**config.mk**
```make
export PLATFORM = asap7
export DESIGN_NAME = bus_seq_ctrl
export DESIGN_NICKNAME = d
export VERILOG_FILES = /design/src/rtl/bus_seq_ctrl.sv
export SDC_FILE = /design/constraint.sdc
export NUM_CORES = 1
export LEC_CHECK = 0
export BUFFER_PORTS_ARGS = -buffer_cell BUFx2_ASAP7_75t_R
export CORE_AREA = 1 1 11.4 9
export CORNER = TC
export DETAILED_ROUTE_END_ITERATION = 7
export DIE_AREA = 0 0 12.4 10
export HOLD_SLACK_MARGIN = 3.0
export PLACE_DENSITY = 0.77
export SLEW_MARGIN = 20
export SYNTH_ARGS = -nofsm -noshare
export SYNTH_HDL_FRONTEND = slang
export SYNTH_SLANG_ARGS = --single-unit
```
**constraint.sdc**
```tcl
# times in ps, capacitances in fF
create_clock -name clk -period 280 [get_ports clk]
set_input_delay 56 -clock clk [delete_from_list [all_inputs] [get_ports clk]]
set_output_delay 56 -clock clk [all_outputs]
set_load 1 [all_outputs]
```
**src/rtl/bus_seq_ctrl.sv**
```systemverilog
// -----------------------------------------------------------------------------
// bus_seq_ctrl
//
// Multi-cycle instruction sequencer for a shared-bus register datapath with
// general registers R0..R(NREG-1), accumulator A, result register G and an
// add/sub/xor ALU. One instruction (func, rx, ry) is accepted per start strobe
// w while IDLE and is stepped through phases T1..T3. Illegal instructions are
// diverted to a one-cycle ERR phase.
//
// All outputs are registers. Each output register is loaded with the decode of
// the state the FSM is about to enter. The outputs therefore always describe
// the current registered state. They never depend combinationally on w, func,
// rx or ry.
//
// Ports
//   clk            in   1         rising-edge system clock
//   reset          in   1         synchronous active-high reset
//   w              in   1         start strobe, sampled only in IDLE
//   func           in   FUNC_W    000 mvi, 001 mv, 010 add, 011 xor, 100 sub
//   rx             in   5         destination / first operand register index
//   ry             in   5         source / second operand register index
//   busy           out  1         high in T1, T2, T3 and ERR
//   done           out  1         pulse in the last phase of a legal instruction
//   err            out  1         pulse when an illegal instruction is accepted
//   takedata       out  1         drive Din onto the bus
//   addorxor       out  1         ALU select: 0 add/sub, 1 xor
//   addsub         out  1         ALU mode: 0 add, 1 sub
//   reg_enable_in  out  NREG+2    load enables: [NREG-1:0] regs, NREG Gin, NREG+1 Ain
//   reg_enable_out out  NREG+1    bus drive enables: [NREG-1:0] regs, NREG Gout
// -----------------------------------------------------------------------------
module bus_seq_ctrl #(
    parameter int NREG   = 16,
    parameter int FUNC_W = 3
) (
    input  logic              clk,
    input  logic              reset,
    input  logic              w,
    input  logic [FUNC_W-1:0] func,
    input  logic [4:0]        rx,
    input  logic [4:0]        ry,
    output logic              busy,
    output logic              done,
    output logic              err,
    output logic              takedata,
    output logic              addorxor,
    output logic              addsub,
    output logic [NREG+1:0]   reg_enable_in,
    output logic [NREG:0]     reg_enable_out
);

    localparam logic [FUNC_W-1:0] FN_MVI = FUNC_W'(3'd0);
    localparam logic [FUNC_W-1:0] FN_MV  = FUNC_W'(3'd1);
    localparam logic [FUNC_W-1:0] FN_ADD = FUNC_W'(3'd2);
    localparam logic [FUNC_W-1:0] FN_XOR = FUNC_W'(3'd3);
    localparam logic [FUNC_W-1:0] FN_SUB = FUNC_W'(3'd4);

    // Bit positions of the special enables.
    localparam int GIN_BIT  = NREG;
    localparam int AIN_BIT  = NREG + 1;
    localparam int GOUT_BIT = NREG;

    typedef enum logic [2:0] {
        S_IDLE = 3'd0,
        S_T1   = 3'd1,
        S_T2   = 3'd2,
        S_T3   = 3'd3,
        S_ERR  = 3'd4
    } state_t;

    // Register index to one-hot select. An out-of-range index yields all zeros.
    // Such an index never reaches a legal phase, because it is rejected on accept.
    function automatic logic [NREG-1:0] reg_onehot(input logic [4:0] idx);
        logic [NREG-1:0] v;
        v = '0;
        for (int i = 0; i < NREG; i++) begin
            v[i] = (32'(idx) == i);
        end
        return v;
    endfunction

    // Legality check applied at the accepting edge. ry is ignored for mvi.
    function automatic logic instr_illegal(input logic [FUNC_W-1:0] f,
                                           input logic [4:0]        x,
                                           input logic [4:0]        y);
        logic bad;
        bad = 1'b0;
        if (f > FN_SUB) begin
            bad = 1'b1;
        end else if (32'(x) >= NREG) begin
            bad = 1'b1;
        end else if ((f != FN_MVI) && (32'(y) >= NREG)) begin
            bad = 1'b1;
        end else begin
            bad = 1'b0;
        end
        return bad;
    endfunction

    state_t            r_state;
    state_t            w_state_nxt;
    logic [FUNC_W-1:0] r_func_q;
    logic [4:0]        r_rx_q;
    logic [4:0]        r_ry_q;
    logic [FUNC_W-1:0] w_func_nxt;
    logic [4:0]        w_rx_nxt;
    logic [4:0]        w_ry_nxt;

    logic              w_busy_nxt;
    logic              w_done_nxt;
    logic              w_err_nxt;
    logic              w_takedata_nxt;
    logic              w_addorxor_nxt;
    logic              w_addsub_nxt;
    logic [NREG+1:0]   w_en_in_nxt;
    logic [NREG:0]     w_en_out_nxt;
    logic [NREG-1:0]   w_rx_sel;
    logic [NREG-1:0]   w_ry_sel;
    logic              w_single_phase;

    // State register, instruction latch and registered output decode.
    always_ff @(posedge clk) begin
        if (reset) begin
            r_state        <= S_IDLE;
            r_func_q       <= '0;
            r_rx_q         <= 5'd0;
            r_ry_q         <= 5'd0;
            busy           <= 1'b0;
            done           <= 1'b0;
            err            <= 1'b0;
            takedata       <= 1'b0;
            addorxor       <= 1'b0;
            addsub         <= 1'b0;
            reg_enable_in  <= '0;
            reg_enable_out <= '0;
        end else begin
            r_state        <= w_state_nxt;
            r_func_q       <= w_func_nxt;
            r_rx_q         <= w_rx_nxt;
            r_ry_q         <= w_ry_nxt;
            busy           <= w_busy_nxt;
            done           <= w_done_nxt;
            err            <= w_err_nxt;
            takedata       <= w_takedata_nxt;
            addorxor       <= w_addorxor_nxt;
            addsub         <= w_addsub_nxt;
            reg_enable_in  <= w_en_in_nxt;
            reg_enable_out <= w_en_out_nxt;
        end
    end

    // Next-state and instruction-latch logic.
    always_comb begin
        w_state_nxt = r_state;
        w_func_nxt  = r_func_q;
        w_rx_nxt    = r_rx_q;
        w_ry_nxt    = r_ry_q;
        // mvi and mv finish in T1; the ALU ops continue to T2 and T3.
        w_single_phase = (r_func_q == FN_MVI) || (r_func_q == FN_MV);
        case (r_state)
            S_IDLE: begin
                if (w) begin
                    w_func_nxt = func;
                    w_rx_nxt   = rx;
                    w_ry_nxt   = ry;
                    if (instr_illegal(func, rx, ry)) begin
                        w_state_nxt = S_ERR;
                    end else begin
                        w_state_nxt = S_T1;
                    end
                end else begin
                    w_state_nxt = S_IDLE;
                end
            end
            S_T1: begin
                if (w_single_phase) begin
                    w_state_nxt = S_IDLE;
                end else begin
                    w_state_nxt = S_T2;
                end
            end
            S_T2:    w_state_nxt = S_T3;
            S_T3:    w_state_nxt = S_IDLE;
            S_ERR:   w_state_nxt = S_IDLE;
            default: w_state_nxt = S_IDLE;
        endcase
    end

    // Output decode of the state being entered. The decode uses the instruction
    // that will be latched, so the registered outputs line up with the state.
    always_comb begin
        w_busy_nxt     = 1'b0;
        w_done_nxt     = 1'b0;
        w_err_nxt      = 1'b0;
        w_takedata_nxt = 1'b0;
        w_addorxor_nxt = 1'b0;
        w_addsub_nxt   = 1'b0;
        w_en_in_nxt    = '0;
        w_en_out_nxt   = '0;
        w_rx_sel       = reg_onehot(w_rx_nxt);
        w_ry_sel       = reg_onehot(w_ry_nxt);
        case (w_state_nxt)
            S_IDLE: begin
                w_busy_nxt = 1'b0;
            end
            S_ERR: begin
                w_busy_nxt = 1'b1;
                w_err_nxt  = 1'b1;
            end
            S_T1: begin
                w_busy_nxt = 1'b1;
                if (w_func_nxt == FN_MVI) begin
                    // Din drives the bus, so no register may drive it.
                    w_takedata_nxt          = 1'b1;
                    w_en_in_nxt[NREG-1:0]   = w_rx_sel;
                    w_done_nxt              = 1'b1;
                end else if (w_func_nxt == FN_MV) begin
                    w_en_out_nxt[NREG-1:0]  = w_ry_sel;
                    w_en_in_nxt[NREG-1:0]   = w_rx_sel;
                    w_done_nxt              = 1'b1;
                end else begin
                    // First operand goes to the accumulator.
                    w_en_out_nxt[NREG-1:0]  = w_rx_sel;
                    w_en_in_nxt[AIN_BIT]    = 1'b1;
                end
            end
            S_T2: begin
                // Second operand goes on the bus; the ALU result goes into G.
                w_busy_nxt              = 1'b1;
                w_en_out_nxt[NREG-1:0]  = w_ry_sel;
                w_en_in_nxt[GIN_BIT]    = 1'b1;
                w_addorxor_nxt          = (w_func_nxt == FN_XOR);
                w_addsub_nxt            = (w_func_nxt == FN_SUB);
            end
            S_T3: begin
                // G is written back to the destination register.
                w_busy_nxt              = 1'b1;
                w_en_out_nxt[GOUT_BIT]  = 1'b1;
                w_en_in_nxt[NREG-1:0]   = w_rx_sel;
                w_done_nxt              = 1'b1;
            end
            default: begin
                w_busy_nxt = 1'b0;
            end
        endcase
    end

    // FN_ADD is listed with the other opcodes. It is the ALU default, so
    // nothing in the decode needs to test for it.
    logic w_unused_add;
    assign w_unused_add = (r_func_q == FN_ADD);

endmodule

```
# ---- Yosys cells after proc, flatten, opt, wreduce, memory -nomap -nowiden
# Cells that the tools add are included.
dict set report totals {
  reg_bits 57
  in_bits 16
  output_inout_bits 41
  elab_cells 100
}
dict set report op_classes {
  magnitude_cmp 3
  n_eq_ne 40
  mux 30
  bitwise_logic 2
  n_reduce_logical 12
}
# op n
set op_table {}
lappend op_table {{$eq 5x4->1 const B} 16}
lappend op_table {{$mux 16} 4}
lappend op_table {{$pmux 16 s2} 2}
lappend op_table {{$eq 5x3->1 const B} 8}
lappend op_table {{$eq 5x2->1 const B} 4}
lappend op_table {{$mux 5} 4}
lappend op_table {{$mux 1} 13}
lappend op_table {{$eq 3x1->1 const B} 4}
lappend op_table {{$eq 3x2->1 const B} 4}
lappend op_table {{$mux 3} 4}
lappend op_table {{$eq 5x1->1 const B} 2}
lappend op_table {{$ge 5x5->1 const B} 2}
lappend op_table {{$logic_not 5->1} 2}
lappend op_table {{$logic_not 3->1} 3}
lappend op_table {{$pmux 3 s3} 1}
lappend op_table {{$eq 3x3->1 const B} 2}
lappend op_table {{$reduce_or 2->1} 2}
lappend op_table {{$reduce_or 4->1} 1}
lappend op_table {{$gt 3x3->1 const B} 1}
lappend op_table {{$reduce_bool 3->1} 1}
lappend op_table {{$reduce_or 3->1} 1}
lappend op_table {{$mux 2} 1}
lappend op_table {{$not 1->1} 2}
lappend op_table {{$pmux 1 s2} 1}
lappend op_table {{other kinds (2)} 2}

# ---- Longest topological paths before layout
# Gate-level depths: netlist of the first run.
dict set report depth {
  word_depth 13
  ltp_mapped 7
}

# ---- Least setup slack after synthesis of the first run
# No wires, ideal clock.
dict set report synth_path {
  kind {flip-flop to flip-flop}
  from {register r_state[0]}
  to {register reg_enable_out[3]}
  setup_ps 17.5
  arrival_time_ps 261.2
  slack_ps 1.3
  path_stages_with_launch 8
  n_path_buf 1
  path_cell_list {DFFHQNx1 -> AND4x2 -> OR2x6 -> AO22x2 -> BUFx6f -> AND3x1 -> OA21x2 -> OA21x2}
}
dict set report synth_between {
  elab_chain_cells 6
}
# element line_no
set synth_rtl {}
lappend synth_rtl {{from (decl)} 99} ;# state_t r_state;
lappend synth_rtl {{from (signal assigned)} 136} ;# r_state <= w_state_nxt;
lappend synth_rtl {{$logic_not 3->1} 159} ;# case (r_state)
lappend synth_rtl {{$mux 5 or $mux 3 (tied branches)} 159}
lappend synth_rtl {{$eq 5x2->1 or $eq 3x1->1 (tied branches)} {76, 216}}
lappend synth_rtl {{$mux 16} 216} ;# end else if (w_func_nxt == FN_MV) begin
lappend synth_rtl {{$mux 16} 211} ;# if (w_func_nxt == FN_MVI) begin
lappend synth_rtl {{$pmux 16 s2 *} 201} ;# case (w_state_nxt)
lappend synth_rtl {{to (signal assigned)} 147} ;# reg_enable_out <= w_en_out_nxt;
lappend synth_rtl {{to (decl)} 48} ;# output logic [NREG:0] reg_enable_out
# Mark *: on every way between the ends. The rest lies on a longest branch, timed or not.
# A chain may end at the register's enable or synchronous reset.

==> summary.md, run 1 <==
| Metric | Value |
|---|---|
| Run status | `complete, but fails checks` |
| Violations in the final reports | `negative setup slack` |
| Area fraction in compound gates after synthesis | `0.185` |
| Avg Vias per Cell | `6.66` |
| GRT Util Overall | `0.0824` |
| CTS Root Cell | `BUFx2` |
| Clock Sink Count | `56` |
| Hold WC Path Type | `in2reg` |
| CTS Buffer Depth | `2` |
| Dominant cell by count in the synthesized netlist | `INVx1` |
| Worst stage delay on the critical path | `70 ps` |
| Total standard cell area after synthesis | `40.1 um^2` |
| Aggregate routed wire length | `822 um` |
| Power per Cell Area | `9540 nW/um^2` |
| Clock skew after layout | `8.34 ps` |
| Number of diodes | `0` |
| Final setup fails | `32` |
| Cell with the biggest individual delay on the critical path | `DFFHQNx1` |
| # IOs | `57` |
| Top achievable clock speed | `3390 MHz` |
| Leakage | `49.8 nW` |
| Combined flip-flop and latch cell area | `16.3 um^2` |
| Sequential element share of the synthesized area | `0.407` |
| Vias after detailed routing | `3237` |
| Mapped Avg Cell Area | `0.120 um^2` |
| Synthesized-area fraction occupied by and/or/nand/nor cells | `0.305` |
| Synthesized-area fraction occupied by xor and xnor cells | `0` |
| Post-layout net count | `443` |
| Initial core utilization | `0.494` |
| Chain of cells forming the critical path | `AND4x2 > BUFx6f > AND4x1 > AO21x2 > AO21x1 > AO33x2 > AND2x4` |
| Synth Register Bits | `56` |
| Endpoint class of the critical path | `flop` |
| Worst rel slew slack | `0.791` |
| Adder-cell share of the synthesized area | `0.00327` |
| Proportion of synthesized flip-flops having asynchronous set or reset | `0` |
| Count of endpoints failing hold in the final timing report | `0` |
| CTS hold repair buffers | `0` |
| Routability cong. | `0.558` |
| Number of levels in the clock H-tree | `2` |
| Routed length per instance | `1.69 um` |
| Cell types with the largest area share after synthesis | `DFFHQNx1 41%, AND3x1 9.8%, INVx1 6.9%` |
| Clock insertion delay at the later pin of the skew report | `64 ps` |
| Post-synthesis net count | `349` |
| Syn-to-layout area delta | `26.4%` |
| Die Span Y | `10 um` |
| Number of global-route vias before repair | `2962` |
| Std-Cell Rows | `29` |
| TritonCTS clock tree | `built` |
| DRT Pass-1 Iters | `4` |
| Share of final-layout standard cells stronger than drive strength 1 | `0.467` |
| Sum of routed wire segments on M2 | `296 um` |
| Netlist cell types | `30` |
| Count of warnings emitted by yosys | `1` |
| Worst supply voltage drop on vdd | `3660 uV` |
| Input/output buffers | `56` |
| Global-route wire length before repair | `1330 um` |
| Largest area contributor in the netlist | `DFFHQNx1` |
| Slew at the pin closest to its max-slew limit | `67.0 ps` |
| Fill cell total of the finished layout | `410` |
| Die ar. | `124 um^2` |
| Classification of the worst setup path | `reg2reg` |
| Pin count of the biggest net entering global routing | `21` |
| Setup crit start kind | `flop` |
| Number of max-capacitance violations reported | `0` |
| Area taken by multi-input logic gates | `20.5 um^2` |
| Yosys top cell area share | `0.407` |
| Clock transition at the registers of the reported paths | `59 ps` |
| RSZ-0062 raised after global routing | `true` |
| Data arrival at the endpoint of the critical path | `347 ps` |
| Placeable core area | `81.2 um^2` |
| Maximum fanout count along the critical path | `8` |
| Hpwl dp | `593 um` |
| Routed M4 length | `115 um` |
| Global-route congestion overflow total | `0` |
| Width of the die | `12.4 um` |
| Fin cells | `486` |
| Most instantiated cells after synthesis | `63 x INVx1, 56 x DFFHQNx1, 45 x AND3x1` |
| DRC marker count from the first detailed-route iteration | `125` |
| Largest family of logic cells by synthesized area | `simple AND/OR/NAND/NOR gates` |
| Share of the core filled with cells in the final layout | `0.624` |
| Fin crit period | `295 ps` |
| Post-route worst setup slack | `-14.6 ps` |
| Required time of the worst setup path | `333 ps` |
| Max-slew violation count | `0` |
| Number of nets still failing antenna checks after routing | `0` |
| WL M3 | `376 um` |
| Post-route DRC | `0` |
| Placed Instances | `463` |
| Mapped Cells | `333` |
| Flip-flop cell with the highest count after synthesis | `DFFHQNx1` |
| Num CTS Buffers | `5` |
| Ratio of final minimum period to clock period | `1.05` |
[layer usage]
| layer | global-route usage | up-vias | part of all wire |
|---|---|---|---|
| M1 | - | 1315 | - |
| M2 | 0.187 | 1629 | 0.36 |
| M4 | 0.0318 | 38 | 0.14 |
| M7 | 0 | - | 0 |
| M6 | 0 | 0 | 0 |
| M5 | 0.0269 | 0 | 0.039 |
| M3 | 0.157 | 255 | 0.46 |
[critical path, delay by kind of cell, from the launching register on]
family,cells,cell delay (ps)
AOI/OAI and AO/OA,3,83
and+or+nand+nor,3,103
buffers and inverters,1,25
DFF,1,70
[stage by stage]
stage | instance area [um^2] | setup TNS (ps) | setup slack [ps] | power (W) | hold WS (ps)
after floorplan | 40.1 | 0 | 1.28 | 0.000337 | 71.6
after global placement | 47.2 | -276 | -18.0 | 0.000363 | 75.4
after detailed placement | 47.2 | -351 | -24.1 | 0.000364 | 77.1
after CTS | 50.6 | -95.5 | -9.97 | 0.000482 | 11.2
after global routing | 50.7 | -394 | -19.8 | 0.000496 | 10.9
final | 50.7 | -242 | -14.6 | 0.000483 | 10.3
[placed cells by master, fill, tap and decap left out]
| cell type | instances |
|---|---|
| CKINVDCx6p67 | 1 |
| INVx1 | 63 |
| NAND2x1 | 11 |
| AO21x1 | 24 |
| AOI21x1 | 2 |
| OR2x6 | 2 |
| AND3x2 | 9 |
| AND2x4 | 3 |
| OA21x2 | 16 |
| AND4x2 | 4 |
| BUFx3 | 33 |
| BUFx6f | 8 |
| OR3x1 | 10 |
| AOI22x1 | 1 |
| DFFHQNx1 | 56 |
| NOR2x1 | 7 |
| AO33x2 | 6 |
| BUFx2 | 61 |
| AND2x2 | 11 |
| OA211x2 | 10 |
| OR4x2 | 1 |
| OR5x1 | 5 |
| AND3x1 | 44 |
| OR2x2 | 9 |
| NAND2x2 | 8 |
| MAJx2 | 1 |
| AND4x1 | 3 |
| OR4x1 | 2 |
| BUFx4f | 1 |
| AO22x2 | 2 |
| CKINVDCx5p33 | 1 |
| INVx6 | 1 |
| AO21x2 | 11 |
| AND3x4 | 1 |
[cell type report]
type | instances | share of cell area
well taps | 58 | 0.0334
flip-flops and latches | 56 | 0.322
repair buffers | 98 | 0.163
multi-input cells | 203 | 0.404
clock buffers | 5 | 0.00719
inverters | 63 | 0.0544
clock inverters | 3 | 0.0155
[power by group]
group / internal, W / switching [W]
Combinational: 0.0000588 / 0.0000618
Clock: 0.0000280 / 0.0000872
Sequential: 0.000242 / 0.00000523
[logic make-up after synthesis]
| family | count (synthesis) |
|---|---|
| AO/OA/AOI/OAI | 71 |
| adder cells (fa/ha/maj) | 1 |
| buffers and inverters | 75 |
| flip-flops | 56 |
| AND/OR/NAND/NOR | 130 |
[state kept, by name, indices dropped and copies added (netlist names)]
name / count
addorxor: 1
addsub: 1
busy: 1
done: 1
err: 1
r_func_q: 3
r_rx_q: 5
r_ry_q: 5
r_state: 2
reg_enable_in: 18
reg_enable_out: 17
takedata: 1
[path summary, 6_finish.rpt]
| path | startpoint | end | slack (ps) | cells past startpoint |
|---|---|---|---|---|
| min | reset | r_func_q[1]$_SDFF_PP0_ | 10 | 2 |
| max | err$_SDFF_PP0_ | reg_enable_out[9]$_SDFF_PP0_ | -15 | 7 |
| max reg2reg | err$_SDFF_PP0_ | reg_enable_out[9]$_SDFF_PP0_ | -15 | 7 |
| min reg2reg | r_func_q[1]$_SDFF_PP0_ | r_func_q[1]$_SDFF_PP0_ | 76 | 2 |
[timing repair]
item | 4_1_cts | 5_1_grt
setup buffers | 12 | 0
gates resized for setup | 23 | 1
pin swaps | 23 | 19
endpoints found under the setup margin | 25 | 33
cloned | 3 | 0
Note: power is estimated with default switching activity, not from simulation.
==> run 2: changes to the inputs <==
--- a/config.mk
+++ b/config.mk
@@ -6,12 +6,12 @@
 export NUM_CORES = 1
 export LEC_CHECK = 0
 export BUFFER_PORTS_ARGS = -buffer_cell BUFx2_ASAP7_75t_R
-export CORE_AREA = 1 1 11.4 9
+export CORE_AREA = 1 1 11 8.7
 export CORNER = TC
 export DETAILED_ROUTE_END_ITERATION = 7
-export DIE_AREA = 0 0 12.4 10
+export DIE_AREA = 0 0 12 9.7
 export HOLD_SLACK_MARGIN = 3.0
-export PLACE_DENSITY = 0.77
+export PLACE_DENSITY = 0.79
 export SLEW_MARGIN = 20
 export SYNTH_ARGS = -nofsm -noshare
 export SYNTH_HDL_FRONTEND = slang
==> constraint.sdc (replaced) <==
# times in ps, capacitances in fF
create_clock -name clk -period 345 [get_ports clk]
set_input_delay 69 -clock clk [delete_from_list [all_inputs] [get_ports clk]]
set_output_delay 69 -clock clk [all_outputs]
set_load 1 [all_outputs]
==> summary.md, run 2 (synthesis results as in run 1) <==
| Metric | Value |
|---|---|
| Run status | `completed` |
| Std-Cell Rows | `28` |
| CTS Buffer Depth | `2` |
| CTS hold repair buffers | `0` |
| Hpwl dp | `565 um` |
| Ratio of final minimum period to clock period | `0.921` |
| Most frequent standard cell in the layout excluding fill and tap cells | `INVx1` |
| Number of diodes | `0` |
| Clock insertion delay at the later pin of the skew report | `65 ps` |
| Count of endpoints failing hold in the final timing report | `0` |
| Worst rel slew slack | `0.646` |
| Power per Cell Area | `8050 nW/um^2` |
| Worst min-delay path startpoint | `reset` |
| Input/output buffers | `56` |
| Postcts setup bufs | `0` |
| Classification of the worst setup path | `reg2reg` |
| Number of nets still failing antenna checks after routing | `0` |
| Die Span Y | `9.70 um` |
| Critical R2R Launch | `err$_SDFF_PP0_` |
| Data arrival at the endpoint of the critical path | `368 ps` |
| Post-layout net count | `406` |
| Commonest cells after routing, fill and taps aside | `63 x INVx1, 61 x BUFx2, 56 x DFFHQNx1` |
| Aggregate routed wire length | `749 um` |
| Slew at the pin closest to its max-slew limit | `113 ps` |
| WL M3 | `342 um` |
| Die ar. | `116 um^2` |
| Vias after detailed routing | `3006` |
| Routed M4 length | `69 um` |
| Endpoint class of the critical path | `flop` |
| Most flops, register | `reg_enable_in` |
| DRT Pass-1 Iters | `3` |
| TritonCTS clock tree | `built` |
| Chain of cells forming the critical path | `NAND2x1 > OR4x2 > OR3x1 > AOI21x1 > AND3x2` |
| Global-route congestion overflow total | `0` |
| Number of max-capacitance violations reported | `0` |
| DRC marker count from the first detailed-route iteration | `67` |
| # IOs | `57` |
| Global-route wire length before repair | `1220 um` |
| Number of resized instances in the post-cts repair step | `0` |
| Setup crit start kind | `flop` |
| TNS Setup | `0 ps` |
| Syn-to-layout area delta | `14.6%` |
| Routed length per instance | `1.68 um` |
| Flip-flop count of the largest register, all copies and words added | `18` |
| Top achievable clock speed | `3150 MHz` |
| Pin count of the biggest net entering global routing | `21` |
| RSZ-0062 raised after global routing | `false` |
| Largest registers | `reg_enable_in (18), reg_enable_out (17)` |
| Clock transition at the registers of the reported paths | `59 ps` |
| Number of levels in the clock H-tree | `2` |
| Clock Sink Count | `56` |
| Post-route DRC | `0` |
| Sum of routed wire segments on M2 | `315 um` |
| Required time of the worst setup path | `395 ps` |
| Share of the core filled with cells in the final layout | `0.612` |
| Leakage | `42.9 nW` |
| Maximum fanout count along the critical path | `17` |
| Fin crit period | `318 ps` |
| Clock skew after layout | `8.60 ps` |
| Max-slew violation count | `0` |
| Launch point of the critical path | `err$_SDFF_PP0_` |
| Worst supply voltage drop on vdd | `2710 uV` |
| Placeable core area | `75.1 um^2` |
| Initial core utilization | `0.534` |
| Hold WC Path Type | `in2reg` |
| CTS Root Cell | `BUFx2` |
| Worst stage delay on the critical path | `75 ps` |
| GRT Util Overall | `0.0777` |
| Final setup fails | `0` |
| Avg Vias per Cell | `6.72` |
| Share of final-layout standard cells stronger than drive strength 1 | `0.391` |
| Routability cong. | `0.548` |
| Width of the die | `12 um` |
| Cell with the biggest individual delay on the critical path | `DFFHQNx1` |
| Num CTS Buffers | `5` |
| Number of global-route vias before repair | `2658` |
-- run 2: changes by cell type in the layout (fill, tap and decap cells not counted), sizes merged --
| cell | delta |
|---|---|
| AO22 | -1 |
| BUF | -36 |
| CKINVDC | -1 |
| INV | +1 |
-- run 2: path summary, 6_finish.rpt --
kind	slack, ps	depth (start not counted)	endpoint
worst max-delay path	27	5	reg_enable_in[12]$_SDFF_PP0_
worst min-delay path	22	2	r_state[1]$_SDFF_PP0_
worst max register to register	27	5	reg_enable_in[12]$_SDFF_PP0_
worst min register to register	77	2	r_func_q[1]$_SDFF_PP0_
-- run 2: layout make-up --
class,instances,area (um^2)
fillers,404,29.1
multi-input cells,202,19.8
flip-flops and latches,56,16.3
repair buffers,62,4.61
inverters,63,2.76
well taps,56,1.63
clock inverters,3,0.539
clock buffers,5,0.365
-- run 2: critical path, delay by kind of cell, from the launching register on --
kind            cells  cell delay, ps
flops               1              75
compound gates      1              54
simple gates        4             171
-- run 2: per-layer routing --
| layer | up-vias | track usage | part of all wire |
|---|---|---|---|
| M4 | 35 | 0.0249 | 0.092 |
| M7 | - | 0 | 0 |
| M2 | 1542 | 0.192 | 0.42 |
| M3 | 191 | 0.142 | 0.46 |
| M1 | 1238 | - | - |
| M6 | 0 | 0 | 0 |
| M5 | 0 | 0.0218 | 0.028 |
-- run 2: per-stage QoR --
step	hold WS [ps]	cells	setup slack (ps)	power [W]	instance area, um^2
floorplan	73.6	333	61.0	0.000274	40.1
global placement	75.9	439	23.6	0.000284	45.1
detailed placement	77.1	439	19.7	0.000285	45.1
CTS	21.3	447	30.3	0.000370	46.0
global route	19.3	447	17.1	0.000379	46.0
finish	22.0	447	27.2	0.000370	46.0
-- run 2: power breakdown --
group	leakage, nW	internal (W)	switching (W)	total [W]
registers	12.4	0.000197	0.00000437	0.000201
clock network	0.833	0.0000226	0.0000703	0.0000929
logic	29.7	0.0000326	0.0000435	0.0000762
total	42.9	0.000252	0.000118	0.000370
==> run 3: changes to the inputs <==
--- a/config.mk
+++ b/config.mk
@@ -5,13 +5,14 @@
 export SDC_FILE = /design/constraint.sdc
 export NUM_CORES = 1
 export LEC_CHECK = 0
+export ABC_AREA = 1
 export BUFFER_PORTS_ARGS = -buffer_cell BUFx2_ASAP7_75t_R
-export CORE_AREA = 1 1 11 8.7
+export CORE_AREA = 1 1 11.3 9
 export CORNER = TC
 export DETAILED_ROUTE_END_ITERATION = 7
-export DIE_AREA = 0 0 12 9.7
+export DIE_AREA = 0 0 12.3 10
 export HOLD_SLACK_MARGIN = 3.0
-export PLACE_DENSITY = 0.79
+export PLACE_DENSITY = 0.78
 export SLEW_MARGIN = 20
 export SYNTH_ARGS = -nofsm -noshare
 export SYNTH_HDL_FRONTEND = slang
==> summary.md, run 3 <==
| Metric | Value |
|---|---|
| Run status | `completed` |
| Clock Sink Count | `56` |
| Vias after detailed routing | `2878` |
| Combined flip-flop and latch cell area | `16.3 um^2` |
| Number of nets still failing antenna checks after routing | `0` |
| Routed length per instance | `1.55 um` |
| Total standard cell area after synthesis | `42.6 um^2` |
| Worst rel slew slack | `0.702` |
| Std-Cell Rows | `29` |
| TNS Setup | `0 ps` |
| Avg Vias per Cell | `6.16` |
| Synth Register Bits | `56` |
| Fin crit period | `325 ps` |
| Global-route congestion overflow total | `0` |
| Classification of the worst setup path | `reg2reg` |
| Count of warnings emitted by yosys | `1` |
| Hpwl dp | `594 um` |
| Share of final-layout standard cells stronger than drive strength 1 | `0.242` |
| DRC marker count from the first detailed-route iteration | `56` |
| Area taken by multi-input logic gates | `20.8 um^2` |
| Number of resized instances in the post-cts repair step | `0` |
| Post-synthesis net count | `367` |
| Post-route DRC | `0` |
| Number of global-route vias before repair | `2749` |
| Final setup fails | `0` |
| Slew at the pin closest to its max-slew limit | `95.4 ps` |
| Setup crit start kind | `flop` |
| Leakage | `40.5 nW` |
| Global-route wire length before repair | `1200 um` |
| Data arrival at the endpoint of the critical path | `373 ps` |
| Endpoint class of the critical path | `flop` |
| Maximum fanout count along the critical path | `12` |
| Number of max-capacitance violations reported | `0` |
| Proportion of synthesized flip-flops having asynchronous set or reset | `0` |
| CTS Buffer Depth | `2` |
| Mapped Avg Cell Area | `0.121 um^2` |
| Syn-to-layout area delta | `13.6%` |
| Sequential element share of the synthesized area | `0.384` |
| RSZ-0062 raised after global routing | `false` |
| Count of endpoints failing hold in the final timing report | `0` |
| Placeable core area | `80.3 um^2` |
| CTS Root Cell | `BUFx2` |
| Flip-flop count of the largest register, all copies and words added | `18` |
| Max-slew violation count | `0` |
| Pin count of the biggest net entering global routing | `18` |
| Die ar. | `123 um^2` |
| Most flops, register | `reg_enable_in` |
| Fin cells | `467` |
| Post-layout net count | `424` |
| Initial core utilization | `0.530` |
| DRT Pass-1 Iters | `4` |
| Ratio of final minimum period to clock period | `0.943` |
| Num CTS Buffers | `5` |
| Clock skew after layout | `6.88 ps` |
| CTS hold repair buffers | `0` |
| Clock transition at the registers of the reported paths | `50 ps` |
| Fill cell total of the finished layout | `445` |
| Flip-flop cell with the highest count after synthesis | `DFFHQNx1` |
| Most instantiated cells after synthesis | `80 x INVx1, 56 x DFFHQNx1, 53 x OAI21x1` |
| Netlist cell types | `27` |
| Cell types with the largest area share after synthesis | `DFFHQNx1 38%, OAI21x1 15%, INVx1 8.2%` |
| Largest registers | `reg_enable_in (18), reg_enable_out (17)` |
| TritonCTS clock tree | `built` |
| Postcts setup bufs | `0` |
| Clock insertion delay at the later pin of the skew report | `60 ps` |
| Dominant cell by count in the synthesized netlist | `INVx1` |
| Number of diodes | `0` |
| Hold WC Path Type | `in2reg` |
| Die Span Y | `10 um` |
| GRT Util Overall | `0.0749` |
| Aggregate routed wire length | `725 um` |
| Power per Cell Area | `8010 nW/um^2` |
| Worst supply voltage drop on vdd | `2850 uV` |
| Width of the die | `12.3 um` |
| Commonest cells after routing, fill and taps aside | `80 x INVx1, 61 x BUFx2, 56 x DFFHQNx1` |
| Most frequent standard cell in the layout excluding fill and tap cells | `INVx1` |
| Number of levels in the clock H-tree | `2` |
| Mapped Cells | `351` |
| Required time of the worst setup path | `393 ps` |
| Top achievable clock speed | `3070 MHz` |
| Input/output buffers | `56` |
| # IOs | `57` |
| Largest area contributor in the netlist | `DFFHQNx1` |
| Routability cong. | `0.533` |
| Yosys top cell area share | `0.384` |
| Placed Instances | `459` |
[run 3: changes by cell type in the layout (fill, tap and decap cells not counted), sizes merged, moves of 6 or more]
cell | before | now
NAND2 | 19 | 44
AO21 | 35 | 4
NAND3 | 0 | 8
OAI21 | 0 | 53
AO33 | 6 | 0
OR2 | 11 | 0
NOR2 | 7 | 25
OA21 | 16 | 1
OA211 | 10 | 0
AOI21 | 2 | 17
INV | 65 | 83
AND3 | 54 | 20
[run 3: layer usage]
metal  up-vias  GRT usage  wire length, um
M1        1194          -                -
M2        1459      0.179              297
M3         189      0.137              313
M4          36     0.0259               83
M5           0     0.0237               31
M6           0          0                0
M7           -          0                0
[run 3: final timing paths]
kind / endpoint / cells after the start / slack, ps / start
hold reg to reg: r_rx_q[3]$_SDFF_PP0_ / 3 / 68 / r_rx_q[3]$_SDFF_PP0_
hold / removal: r_ry_q[2]$_SDFF_PP0_ / 3 / 34 / ry[2]
setup reg to reg: reg_enable_in[1]$_SDFF_PP0_ / 9 / 20 / err$_SDFF_PP0_
setup / recovery: reg_enable_in[1]$_SDFF_PP0_ / 9 / 20 / err$_SDFF_PP0_
[run 3: cell families (layout without fill, tap and decap cells)]
family | after synthesis | count (layout) | share of synthesized area
compound gates | 76 | 76 | 0.206
buf+inv | 96 | 154 | 0.126
flops | 56 | 56 | 0.384
simple gates | 123 | 123 | 0.284
[run 3: cell type report]
cell class,instances,share of cell area
clock inverters,1,0.00211
inverters,82,0.0751
multi-input cells,199,0.431
well taps,58,0.0350
clock buffers,7,0.0160
repair buffers,64,0.103
flip-flops and latches,56,0.338
[run 3: worst max-delay path: stages (launching register included)]
cell and delay, ps:
DFFHQNx1 79, NAND2x2 21, BUFx3 34, OAI21x1 20
OAI21x1 28, NOR2x2 29, AO21x2 36, NAND2x2 12
INVx3 19, AND3x2 31
[run 3: power breakdown]
part	internal [W]	switching, W	leakage [nW]
logic	0.0000243	0.0000638	27.1
registers	0.000195	0.00000212	12.3
clock network	0.0000412	0.0000602	1.08
total	0.000261	0.000126	40.5
[run 3: per-stage QoR]
step	worst slack (ps)	instance area [um^2]	total power [W]	util	hold WS, ps
floorplan	45.9	42.6	0.000283	-	66.4
global placement	21.1	47.5	0.000293	0.591	68.3
detailed placement	17.0	47.5	0.000295	0.591	70.1
CTS	21.4	48.3	0.000389	0.602	33.0
global route	6.95	48.3	0.000398	0.602	29.2
finish	19.7	48.3	0.000387	0.602	34.1
